File: config.mk
export PLATFORM = ihp-sg13g2
export DESIGN_NAME = gtb_serial_ctrl
export DESIGN_NICKNAME = d
export VERILOG_FILES = /design/src/rtl/gtb_serial_ctrl.sv
export SDC_FILE = /design/constraint.sdc
export NUM_CORES = 1
export LEC_CHECK = 0
export BUFFER_PORTS_ARGS = -buffer_cell sg13g2_buf_1
export CAP_MARGIN = 25
export CORE_AREA = 20 20 83 86
export CTS_BUF_LIST = sg13g2_buf_4
export CTS_CLUSTER_DIAMETER = 60
export DETAILED_ROUTE_END_ITERATION = 12
export DIE_AREA = 0 0 103 106
export GPL_TIMING_DRIVEN = 0
export HOLD_SLACK_MARGIN = 0.05
export PLACE_DENSITY_LB_ADDON = 0.12
export SYNTH_ARGS = -nofsm -noshare
export SYNTH_HDL_FRONTEND = slang
export SYNTH_SLANG_ARGS = --single-unit
File: constraint.sdc
create_clock -name clk -period 1.1 [get_ports clk]
set_clock_uncertainty 0.15 [all_clocks]
set_input_delay 0.22 -clock clk [delete_from_list [all_inputs] [get_ports clk]]
set_output_delay 0.22 -clock clk [all_outputs]
set_load 0.005 [all_outputs]
File: src/rtl/gtb_serial_ctrl.sv
// Sequenced Gray-to-binary converter: one input word is resolved MSB-first at one
// bit per clock through a single XOR, then held until the consumer takes it.
module gtb_serial_ctrl #(
  parameter int WIDTH = 3,
  parameter int CNT_W = 8
) (
  input  logic             clk,
  input  logic             rst,
  input  logic             in_valid,
  output logic             in_ready,
  input  logic [WIDTH-1:0] g_in,
  output logic             out_valid,
  input  logic             out_ready,
  output logic [WIDTH-1:0] b_out,
  output logic             busy,
  output logic [CNT_W-1:0] conv_count
);

  // Handshake: a word moves on any rising edge where valid and ready are both
  // high; valid never drops without ready, and data is stable while valid.
  localparam int IDX_W = (WIDTH > 2) ? $clog2(WIDTH) : 1;

  typedef enum logic [1:0] {
    IDLE = 2'd0,
    CONV = 2'd1,
    DONE = 2'd2
  } state_t;

  state_t           state;
  logic [WIDTH-1:0] g_reg;
  logic [IDX_W-1:0] idx;
  logic [IDX_W-1:0] idx_up;

  assign in_ready = (state == IDLE);
  assign idx_up   = idx + IDX_W'(1);

  always_ff @(posedge clk or posedge rst) begin
    if (rst) begin
      state      <= IDLE;
      g_reg      <= '0;
      b_out      <= '0;
      idx        <= '0;
      out_valid  <= 1'b0;
      busy       <= 1'b0;
      conv_count <= '0;
    end else begin
      case (state)
        IDLE: begin
          if (in_valid) begin
            g_reg <= g_in;
            b_out <= {g_in[WIDTH-1], {(WIDTH-1){1'b0}}};
            idx   <= IDX_W'(WIDTH - 2);
            busy  <= 1'b1;
            state <= CONV;
          end
        end
        CONV: begin
          // Each edge resolves one bit from the already-resolved bit above it.
          b_out[idx] <= b_out[idx_up] ^ g_reg[idx];
          if (idx == '0) begin
            out_valid <= 1'b1;
            state     <= DONE;
          end else begin
            idx <= idx - IDX_W'(1);
          end
        end
        DONE: begin
          if (out_ready) begin
            out_valid  <= 1'b0;
            busy       <= 1'b0;
            conv_count <= conv_count + CNT_W'(1);
            state      <= IDLE;
          end
        end
        default: state <= IDLE;
      endcase
    end
  end

endmodule

==> results by group, run 1 <==
Outcome
  – Status: finished, final reports clean

Power and ir drop
  – Overall Power: 2.432 mW
  – Leakage power: 120.0 nW
  – Worst VDD drop: 7030 uV
  – Power Density: 1206 nW/um^2

STA
  – Final Hold Viols: 0
  – Max Freq: 928.3 MHz
  – Worst Max-Slew Pin Slew: 245.9 ps
  – Final Max Tran Viols: 0
  – Final setup violation count: 0
  – Final worst setup slack: 22.75 ps
  – Crit path time final: 1077 ps
  – Max-fanout violation count: 0
  – Fin Hold WS: 67.86 ps
  – Part of the cycle the worst path needs: 0.9793
  – Setup TNS: 0 ps
  – RSZ-0062 raised after global routing: true
  – Max_slew headroom: 0.9019

Min path
  – Worst Hold Class: in2reg
  – Hold Crit Depth: 2
  – HP Start: g_in[0]
  – Hold Path Sink: g_reg[0]$_DFFE_PP0P_

Place
  – Placed insts: 111
  – Dpl cell area: 1829 um^2
  – IO buf count: 20
  – Gp weighted congestion: 0.5020
  – Dpl ws: -224.1 ps
  – Dpl hpwl: 2061 um

Synth
  – Register bit total from synthesis: 20
  – Mapped Cells: 86
  – Synth area leaders: dfrbpq_1 (59%), xnor2_1 (6.2%), o21ai_1 (4.4%)
  – Register area share after synthesis: 0.5947
  – Post-synth top area share: 0.5947
  – Most numerous cell in the Yosys netlist: dfrbpq_1
  – Area leader, netlist: dfrbpq_1
  – Post-Syn Area: 1647 um^2
  – Number of library cell types mapped by synthesis: 20
  – Ys Warns: 1
  – Syn avg cell area: 19.16 um^2
  – Post-synth top cells: dfrbpq_1 (20), nand2_1 (9), o21ai_1 (8), nor2_1 (7), xnor2_1 (7)
  – Main flop type after synthesis: dfrbpq_1
  – Syn Nets: 93

Clock network
  – Num CTS Buffers: 5
  – Skew-Pair Late Insertion Delay: 190 ps
  – Clock root buffer: buf_4
  – Clock buffer depth: 2
  – TritonCTS clock tree: built
  – Clock slew at reported path FFs: 40 ps
  – H-tree depth: 2
  – CTS sink cnt: 20

GRT
  – Total grt overflow: 0
  – Vias in the first global route: 670
  – GR Util All Layers: 0.03901
  – Initial antenna violation count: 0
  – First-pass GRT wire length: 4298 um
  – Largest net degree at the start of global routing: 9

Finish
  – Cell Count, Final, Fillers Out: 124
  – Synthesis-to-layout area growth: 22.36%
  – Fin area: 2016 um^2
  – Final core utilization: 0.5341
  – Diode count: 0
  – Max FFs per register: 8
  – Share of cells above drive strength 1: 0.1210
  – Final net count: 133

Die
  – Initial core utilization: 0.4365
  – Num rows: 16
  – CORE AREA: 3774 um^2
  – # Taps: 0
  – Io pins: 21
  – Die X-Extent: 103 um
  – Area of the die: 10920 um^2
  – DIE HEIGHT: 106 um

Detailed routing
  – Initial DRC Count: 32
  – Router iterations before antenna repair: 3
  – Routed WL: 2841 um
  – Via count: 683
  – Post-DRT Antenna Nets: 0
  – Avg WL per Cell: 22.91 um
  – Drt drc: 0
  – Vias/cell: 5.508

Worst setup path
  – Reg2Reg Setup Slack: 40 ps
  – Critical Path End Type: output pin
  – Reg2reg start: state[1]$_DFFE_PP0P_
  – Setup crit start kind: register
  – Worst reg2reg endpoint: conv_count[7]$_DFFE_PP0P_
  – Req. time, crit path: 730 ps
  – WS Path Type: reg2out
  – Path depth of the worst reg2reg path: 6
  – CP Launch Point: state[0]$_DFFE_PP0P_
  – Worst EP arrival: 710 ps
  – Maximum net fanout on the critical path: 8

Flow run
  – Max-Cap Viols: 0
## worst max-delay path: stages, from the launching register on
cell	delay, ps
dfrbpq_1	210
buf_8	90
buf_8	80
nor2_2	50
buf_2	90
## area by class of cell
class                           count  area (um^2)
Fill cell                         217         1758
Sequential cell                    20        981.6
Multi-Input combinational cell     58        607.8
Timing Repair Buffer               34        297.6
Clock buffer                        5        72.58
Inverter                            6        32.66
Buffer                              1        23.59
## logic make-up (layout without fill, tap and decap cells)
kind of cell	Yosys count	count (layout)	synth area share
AOI/OAI and AO/OA	14	14	0.07817
xor gates and xnor gates	10	10	0.08811
buffers and inverters	8	46	0.03855
DFF	20	20	0.5947
muxes	3	3	0.03304
and+or+nand+nor	31	31	0.1674
## per-layer routing
layer	global-route usage	routed length, um	vias up
Metal5	0	0	-
Metal4	0	23	0
Metal3	0.05727	1145	8
Metal2	0.1062	1672	296
Metal1	-	-	379
## power breakdown
group	internal [mW]	total (mW)	switching (mW)
sequential	1.33	1.46	0.129
combinational	0.341	0.645	0.304
clock	0.167	0.329	0.162
## timing repair
| action | CTS | global route |
|---|---|---|
| cloned | 0 | 0 |
| hold buffers | 1 | 0 |
| pin swaps | 6 | 2 |
| setup buffers | 5 | 3 |
| setup endpoints to repair | 11 | 8 |
| hold endpoints to repair | 1 | 0 |
| gates resized for setup | 8 | 3 |
## worst max-delay path by stage
| stage | endpoint | slack [ps] | depth (start not counted) |
|---|---|---|---|
| floorplan | conv_count[7]$_DFFE_PP0P_ | 40 | 5 |
| global placement | conv_count[7]$_DFFE_PP0P_ | -90 | 5 |
| detailed placement | conv_count[7]$_DFFE_PP0P_ | -220 | 6 |
| CTS | conv_count[4]$_DFFE_PP0P_ | 9 | 6 |
| global route | conv_count[4]$_DFFE_PP0P_ | -60 | 6 |
| finish | in_ready | 20 | 4 |
## cell usage in the layout (no fill, tap or decap)
cell and instances:
a21oi_1 5, a22oi_1 1, buf_1 29, buf_2 1, buf_4 6, buf_8 3, dfrbpq_1 19, dfrbpq_2 1
dlygate4sd3_1 1, inv_1 6, mux2_1 3, nand2_1 9, nand2b_1 1, nand3_1 4, nand3b_1 1, nand4_1 1
nor2_1 6, nor2_2 1, nor2b_1 4, nor3_2 2, nor4_1 1, o21ai_1 8, or2_2 1, xnor2_1 7
xor2_1 3
(Power assumes the default switching activity.)
==> run 2, diff against run 1 <==
- CORE_AREA: 20 20 83 86 -> 22 22 85 88
- DIE_AREA: 0 0 103 106 -> 0 0 107 110
==> run 2 against run 1 <==
Sequential power about the same. Worst setup slack worse by 11 ps. Utilization shrank 4.6 points. Register-to-register slack barely moved. Global-route usage decreased by 0.22 points. Worst hold slack got worse by 12 ps. Cell area down 2.3%. Maximum frequency decreased by 0.99%. Sequential cell count is the same. Critical path depth stayed put. Count of clock-buffer cells in the layout is the same. Wire length down 1.0%. Critical endpoint unchanged. Largest power group unchanged. Highest routed layer unchanged.
==> results by group, run 2 (synthesis results as in run 1) <==
Outcome
  – Status: finished, final reports clean

Place
  – Dpl hpwl: 2100 um
  – Dpl ws: -224.7 ps
  – Dpl cell area: 1829 um^2
  – Gp weighted congestion: 0.4730
  – IO buf count: 20
  – Placed insts: 111

Power and ir drop
  – Power Density: 1206 nW/um^2
  – Worst VDD drop: 5367 uV
  – Sw frac: 0.2441
  – Clock power frac: 0.136
  – Combinational power share: 0.253
  – Cell-internal power: 1.796 mW
  – P_sw: 0.5802 mW
  – Seq pwr share: 0.611
  – Leakage power: 137.3 nW

STA
  – Worst Max-Slew Pin Slew: 238.0 ps
  – Final worst setup slack: 11.94 ps
  – Max Freq: 919.1 MHz
  – Part of the cycle the worst path needs: 0.9891
  – Fin Hold WS: 55.84 ps
  – RSZ-0062 raised after global routing: true
  – Max-fanout violation count: 0
  – Final Max Tran Viols: 0
  – Crit path time final: 1088 ps
  – Final Hold Viols: 0
  – Max_slew headroom: 0.9051
  – Final setup violation count: 0

Clock network
  – TritonCTS clock tree: built
  – CTS sink cnt: 20
  – Clock slew at reported path FFs: 40 ps
  – Skew-Pair Late Insertion Delay: 190 ps
  – Num CTS Buffers: 5
  – H-tree depth: 2
  – Clock root buffer: buf_4
  – Clock buffer depth: 2

Detailed routing
  – Vias/cell: 5.455
  – Router iterations before antenna repair: 4
  – Post-DRT Antenna Nets: 0
  – Drt drc: 0
  – Routed WL: 2812 um
  – Via count: 660
  – Avg WL per Cell: 23.24 um
  – Initial DRC Count: 22

Min path
  – Worst Hold Class: in2reg

GRT
  – Largest net degree at the start of global routing: 9
  – Vias in the first global route: 700
  – First-pass GRT wire length: 4399 um
  – GR Util All Layers: 0.03684
  – Initial antenna violation count: 0
  – Total grt overflow: 0

Finish
  – Share of cells above drive strength 1: 0.1488
  – Diode count: 0
  – Synthesis-to-layout area growth: 19.60%
  – Commonest cells after routing, fill and taps aside: buf_1 (26), dfrbpq_1 (19), nand2_1 (9)
  – Fin area: 1970 um^2
  – Cell Count, Final, Fillers Out: 121
  – Fillers: 244
  – Final core utilization: 0.4877
  – Commonest non-fill, non-tap cell in the layout: buf_1
  – Final net count: 130
  – Max FFs per register: 8

Die
  – Initial core utilization: 0.4077
  – DIE HEIGHT: 110 um
  – Area of the die: 11770 um^2
  – # Taps: 0
  – Io pins: 21
  – Num rows: 17
  – Die X-Extent: 107 um
  – CORE AREA: 4041 um^2

Worst setup path
  – Maximum net fanout on the critical path: 8
  – Req. time, crit path: 730 ps
  – Worst EP arrival: 720 ps
  – WS Path Type: reg2out
  – Critical Path End Type: output pin
  – Setup crit start kind: register

Flow run
  – Max-Cap Viols: 0
run 2: changes by cell type in the layout (fill, tap and decap cells not counted):
cell	delta
buf_4	+1
buf_1	-3
nor2b_1	-1
nor2_2	+1
buf_8	-2
buf_2	+2
dlygate4sd3_1	-1
nor2_1	-1
nor2b_2	+1
run 2: critical path: stages (launching register included):
cell and delay, ps:
dfrbpq_1 200, buf_2 100, buf_4 110, nor2_2 40, buf_2 80
run 2: final cells by class:
type | count | area (um^2) | area share
plain buffers | 1 | 9.072 | 0.004604
multi-input cells | 58 | 615.1 | 0.3122
flip-flops and latches | 20 | 981.6 | 0.4982
clock buffers | 5 | 72.58 | 0.03683
inverters | 6 | 32.66 | 0.01657
repair buffers | 31 | 259.5 | 0.1317
run 2: repair_timing:
action                     CTS  global route
setup endpoints to repair   11             8
gates resized for setup      8             4
hold buffers                 0             0
setup buffers                3             3
pin swaps                    5             5
run 2: worst paths after layout:
| kind | startpoint | endpoint | slack [ps] | cells after the start |
|---|---|---|---|---|
| worst max-delay path | state[0]$_DFFE_PP0P_ | in_ready | 10 | 4 |
| worst min-delay path | out_ready | state[1]$_DFFE_PP0P_ | 60 | 2 |
| worst max register to register | state[1]$_DFFE_PP0P_ | conv_count[7]$_DFFE_PP0P_ | 30 | 6 |
| worst min register to register | conv_count[7]$_DFFE_PP0P_ | conv_count[7]$_DFFE_PP0P_ | 130 | 1 |
| max in group asynchronous | rst | conv_count[3]$_DFFE_PP0P_ | 250 | 4 |
| min in group asynchronous | rst | state[0]$_DFFE_PP0P_ | 240 | 3 |
run 2: power groups by stage:
stage | Sequential [mW] | Combinational, mW | Clock, mW
3_3_place_gp | 1.45 | 0.535 | 0
5_1_grt | 1.48 | 0.681 | 0.367
2_1_floorplan | 1.44 | 0.368 | 0
6_report | 1.45 | 0.601 | 0.324
3_5_place_dp | 1.46 | 0.559 | 0
4_1_cts | 1.45 | 0.588 | 0.337
run 2: layer usage:
layer   up-vias  GRT usage  wire, um
Metal1      371          -         -
Metal2      285    0.09681      1613
Metal3        4    0.05510      1175
Metal4        0          0        23
Metal5        -          0         0
run 2: through the flow:
step | TNS, ps | power, mW
after global routing | -75.07 | 2.526
after detailed placement | -1143 | 2.018
after floorplan | 0 | 1.808
final | 0 | 2.376
after global placement | -673.7 | 1.988
after CTS | 0 | 2.378
==> run 3, diff against run 2 <==
- ABC_AREA: not set -> 1
==> run 3 against run 2 <==
Synthesized cell count is 14% higher. Critical path type is now reg2reg. Synthesized area up 2.8%. Sequential power increased by 3%. Combinational power increased by 5.8%. Wire length increased by 1.1%. First-iteration DRC count shrank 23%. Via count increased by 5.3%. Highest routed layer unchanged. Worst setup slack gained 76 ps. Critical endpoint is now conv_count[3]$_DFFE_PP0P_.
==> results by group, run 3 <==
Synth
  – Number of library cell types mapped by synthesis: 20
  – Mapped Cells: 98
  – Register area share after synthesis: 0.5788
  – Post-synth top cells: dfrbpq_1 (20), nand2_1 (15), inv_1 (13), nor2_1 (10), nand3_1 (9)
  – Most numerous cell in the Yosys netlist: dfrbpq_1
  – Post-synth top area share: 0.5788
  – Ys Warns: 1
  – Area leader, netlist: dfrbpq_1
  – Register bit total from synthesis: 20
  – Syn Nets: 105
  – Post-Syn Area: 1693 um^2
  – Main flop type after synthesis: dfrbpq_1
  – Syn avg cell area: 17.27 um^2
  – Synth area leaders: dfrbpq_1 (58%), nand2_1 (6.4%), nand3_1 (4.8%)

Worst setup path
  – CP cell instances: nor3_2, inv_1, nor3_2, a21oi_1, nor2b_1
  – Max incr delay on CP: 220 ps
  – Most used cell, CP: nor3_2
  – Maximum net fanout on the critical path: 5
  – Slowest CP cell: dfrbpq_1
  – Req. time, crit path: 1020 ps
  – WS Path Type: reg2reg
  – Setup crit start kind: register
  – Critical Path End Type: register
  – Worst EP arrival: 930 ps
  – Path depth of the worst reg2reg path: 5
  – CP Depth: 5
  – Critical path's top delay family: simple AND/OR/NAND/NOR gates
  – Crit path buf inv count: 1

Place
  – Dpl ws: -97.43 ps
  – Gp weighted congestion: 0.4880
  – IO buf count: 20
  – Placed insts: 121
  – Dpl hpwl: 2232 um

Power and ir drop
  – Worst VDD drop: 10240 uV
  – Overall Power: 2.459 mW
  – Power Density: 1240 nW/um^2
  – Leakage power: 134.9 nW

Detailed routing
  – Via count: 695
  – Vias/cell: 5.346
  – Initial DRC Count: 17
  – Avg WL per Cell: 21.88 um
  – Router iterations before antenna repair: 3
  – Drt drc: 0
  – Routed WL: 2844 um
  – Post-DRT Antenna Nets: 0

GRT
  – Vias in the first global route: 741
  – First-pass GRT wire length: 4514 um
  – Initial antenna violation count: 0
  – Total grt overflow: 0
  – GR Util All Layers: 0.03738
  – Largest net degree at the start of global routing: 9

STA
  – Part of the cycle the worst path needs: 0.9205
  – Final worst setup slack: 87.45 ps
  – Fin Hold WS: 67.80 ps
  – Final setup violation count: 0
  – Final Max Tran Viols: 0
  – Max_slew headroom: 0.9071
  – Final Hold Viols: 0
  – Max-fanout violation count: 0
  – RSZ-0062 raised after global routing: true
  – Max Freq: 987.6 MHz
  – Crit path time final: 1013 ps
  – Worst Max-Slew Pin Slew: 232.9 ps

Finish
  – Final core utilization: 0.4908
  – Share of cells above drive strength 1: 0.1538
  – Diode count: 0
  – Synthesis-to-layout area growth: 17.15%
  – Commonest cells after routing, fill and taps aside: buf_1 (25), dfrbpq_1 (16), nand2_1 (15)
  – Max FFs per register: 8
  – Cell Count, Final, Fillers Out: 130
  – Final net count: 139
  – Commonest non-fill, non-tap cell in the layout: buf_1

Clock network
  – H-tree depth: 2
  – TritonCTS clock tree: built
  – Clock slew at reported path FFs: 40 ps
  – Num CTS Buffers: 5
  – CTS Hold Buffers Added: 0
  – CTS sink cnt: 20
  – Skew-Pair Late Insertion Delay: 190 ps
  – Clock buffer depth: 2
  – Clock root buffer: buf_4

Min path
  – Hold Crit Depth: 2
  – Worst Hold Class: in2reg

Die
  – Area of the die: 11770 um^2
  – Die X-Extent: 107 um
  – DIE HEIGHT: 110 um
  – Num rows: 17
  – # Taps: 0
  – Initial core utilization: 0.4189
  – CORE AREA: 4041 um^2
  – Io pins: 21

Outcome
  – Status: finished, final reports clean

Flow run
  – Max-Cap Viols: 0
[run 3: cell types whose count changed in the layout (fill, tap and decap cells not counted), sizes merged, moves of 3 or more]
cell | previous run | this run
buf | 37 | 32
o21ai | 8 | 1
inv | 6 | 15
nand3 | 4 | 9
nor2 | 7 | 11
xnor2 | 7 | 3
nand2 | 9 | 15
a21o | 0 | 3
[run 3: kinds of logic after synthesis]
kind of cell,Yosys count,share of synthesized area
flip-flops,20,0.5788
AO/OA/AOI/OAI,9,0.05788
multiplexers,3,0.03215
XOR/XNOR,5,0.04287
buffers and inverters,15,0.05252
AND/OR/NAND/NOR,46,0.2358
[run 3: worst paths after layout]
path                                           startpoint                        end  slack [ps]
worst min-delay path                              g_in[1]       g_reg[1]$_DFFE_PP0P_          70
worst max-delay path                 state[0]$_DFFE_PP0P_  conv_count[3]$_DFFE_PP0P_          90
min in group asynchronous                             rst         idx[1]$_DFFE_PP0P_         250
max in group asynchronous                             rst       b_out[0]$_DFFE_PP0P_         250
worst max register to register       state[0]$_DFFE_PP0P_  conv_count[3]$_DFFE_PP0P_          90
worst min register to register  conv_count[7]$_DFFE_PP0P_  conv_count[7]$_DFFE_PP0P_         120
[run 3: cell type report]
type / instances / area [um^2]
timing repair buffer: 27 / 205.0
multi-input combinational: 63 / 627.8
inverter: 15 / 90.72
fill: 248 / 2058
sequential: 20 / 987.0
clock buffer: 5 / 72.58
[run 3: layer usage]
| metal | routed length [um] | GRT usage |
|---|---|---|
| Metal5 | 0 | 0 |
| Metal4 | 51 | 0 |
| Metal3 | 1148 | 0.05414 |
| Metal2 | 1644 | 0.1005 |
[run 3: power breakdown]
part / switching, mW / total (mW) / internal, mW
clock network: 0.156 / 0.323 / 0.167
logic: 0.333 / 0.636 / 0.303
registers: 0.142 / 1.50 / 1.36
[run 3: metrics by stage]
stage / setup TNS, ps / instance area, um^2
after floorplan: 0 / 1693
after CTS: 0 / 1963
after global placement: -480.3 / 1838
after global routing: -17.33 / 1983
final: 0 / 1983
after detailed placement: -388.2 / 1860
[run 3: repair_timing]
item / CTS / global route
gates resized for setup: 0 / 6
setup buffers: 3 / 1
pin swaps: 3 / 1
setup endpoints to repair: 7 / 8
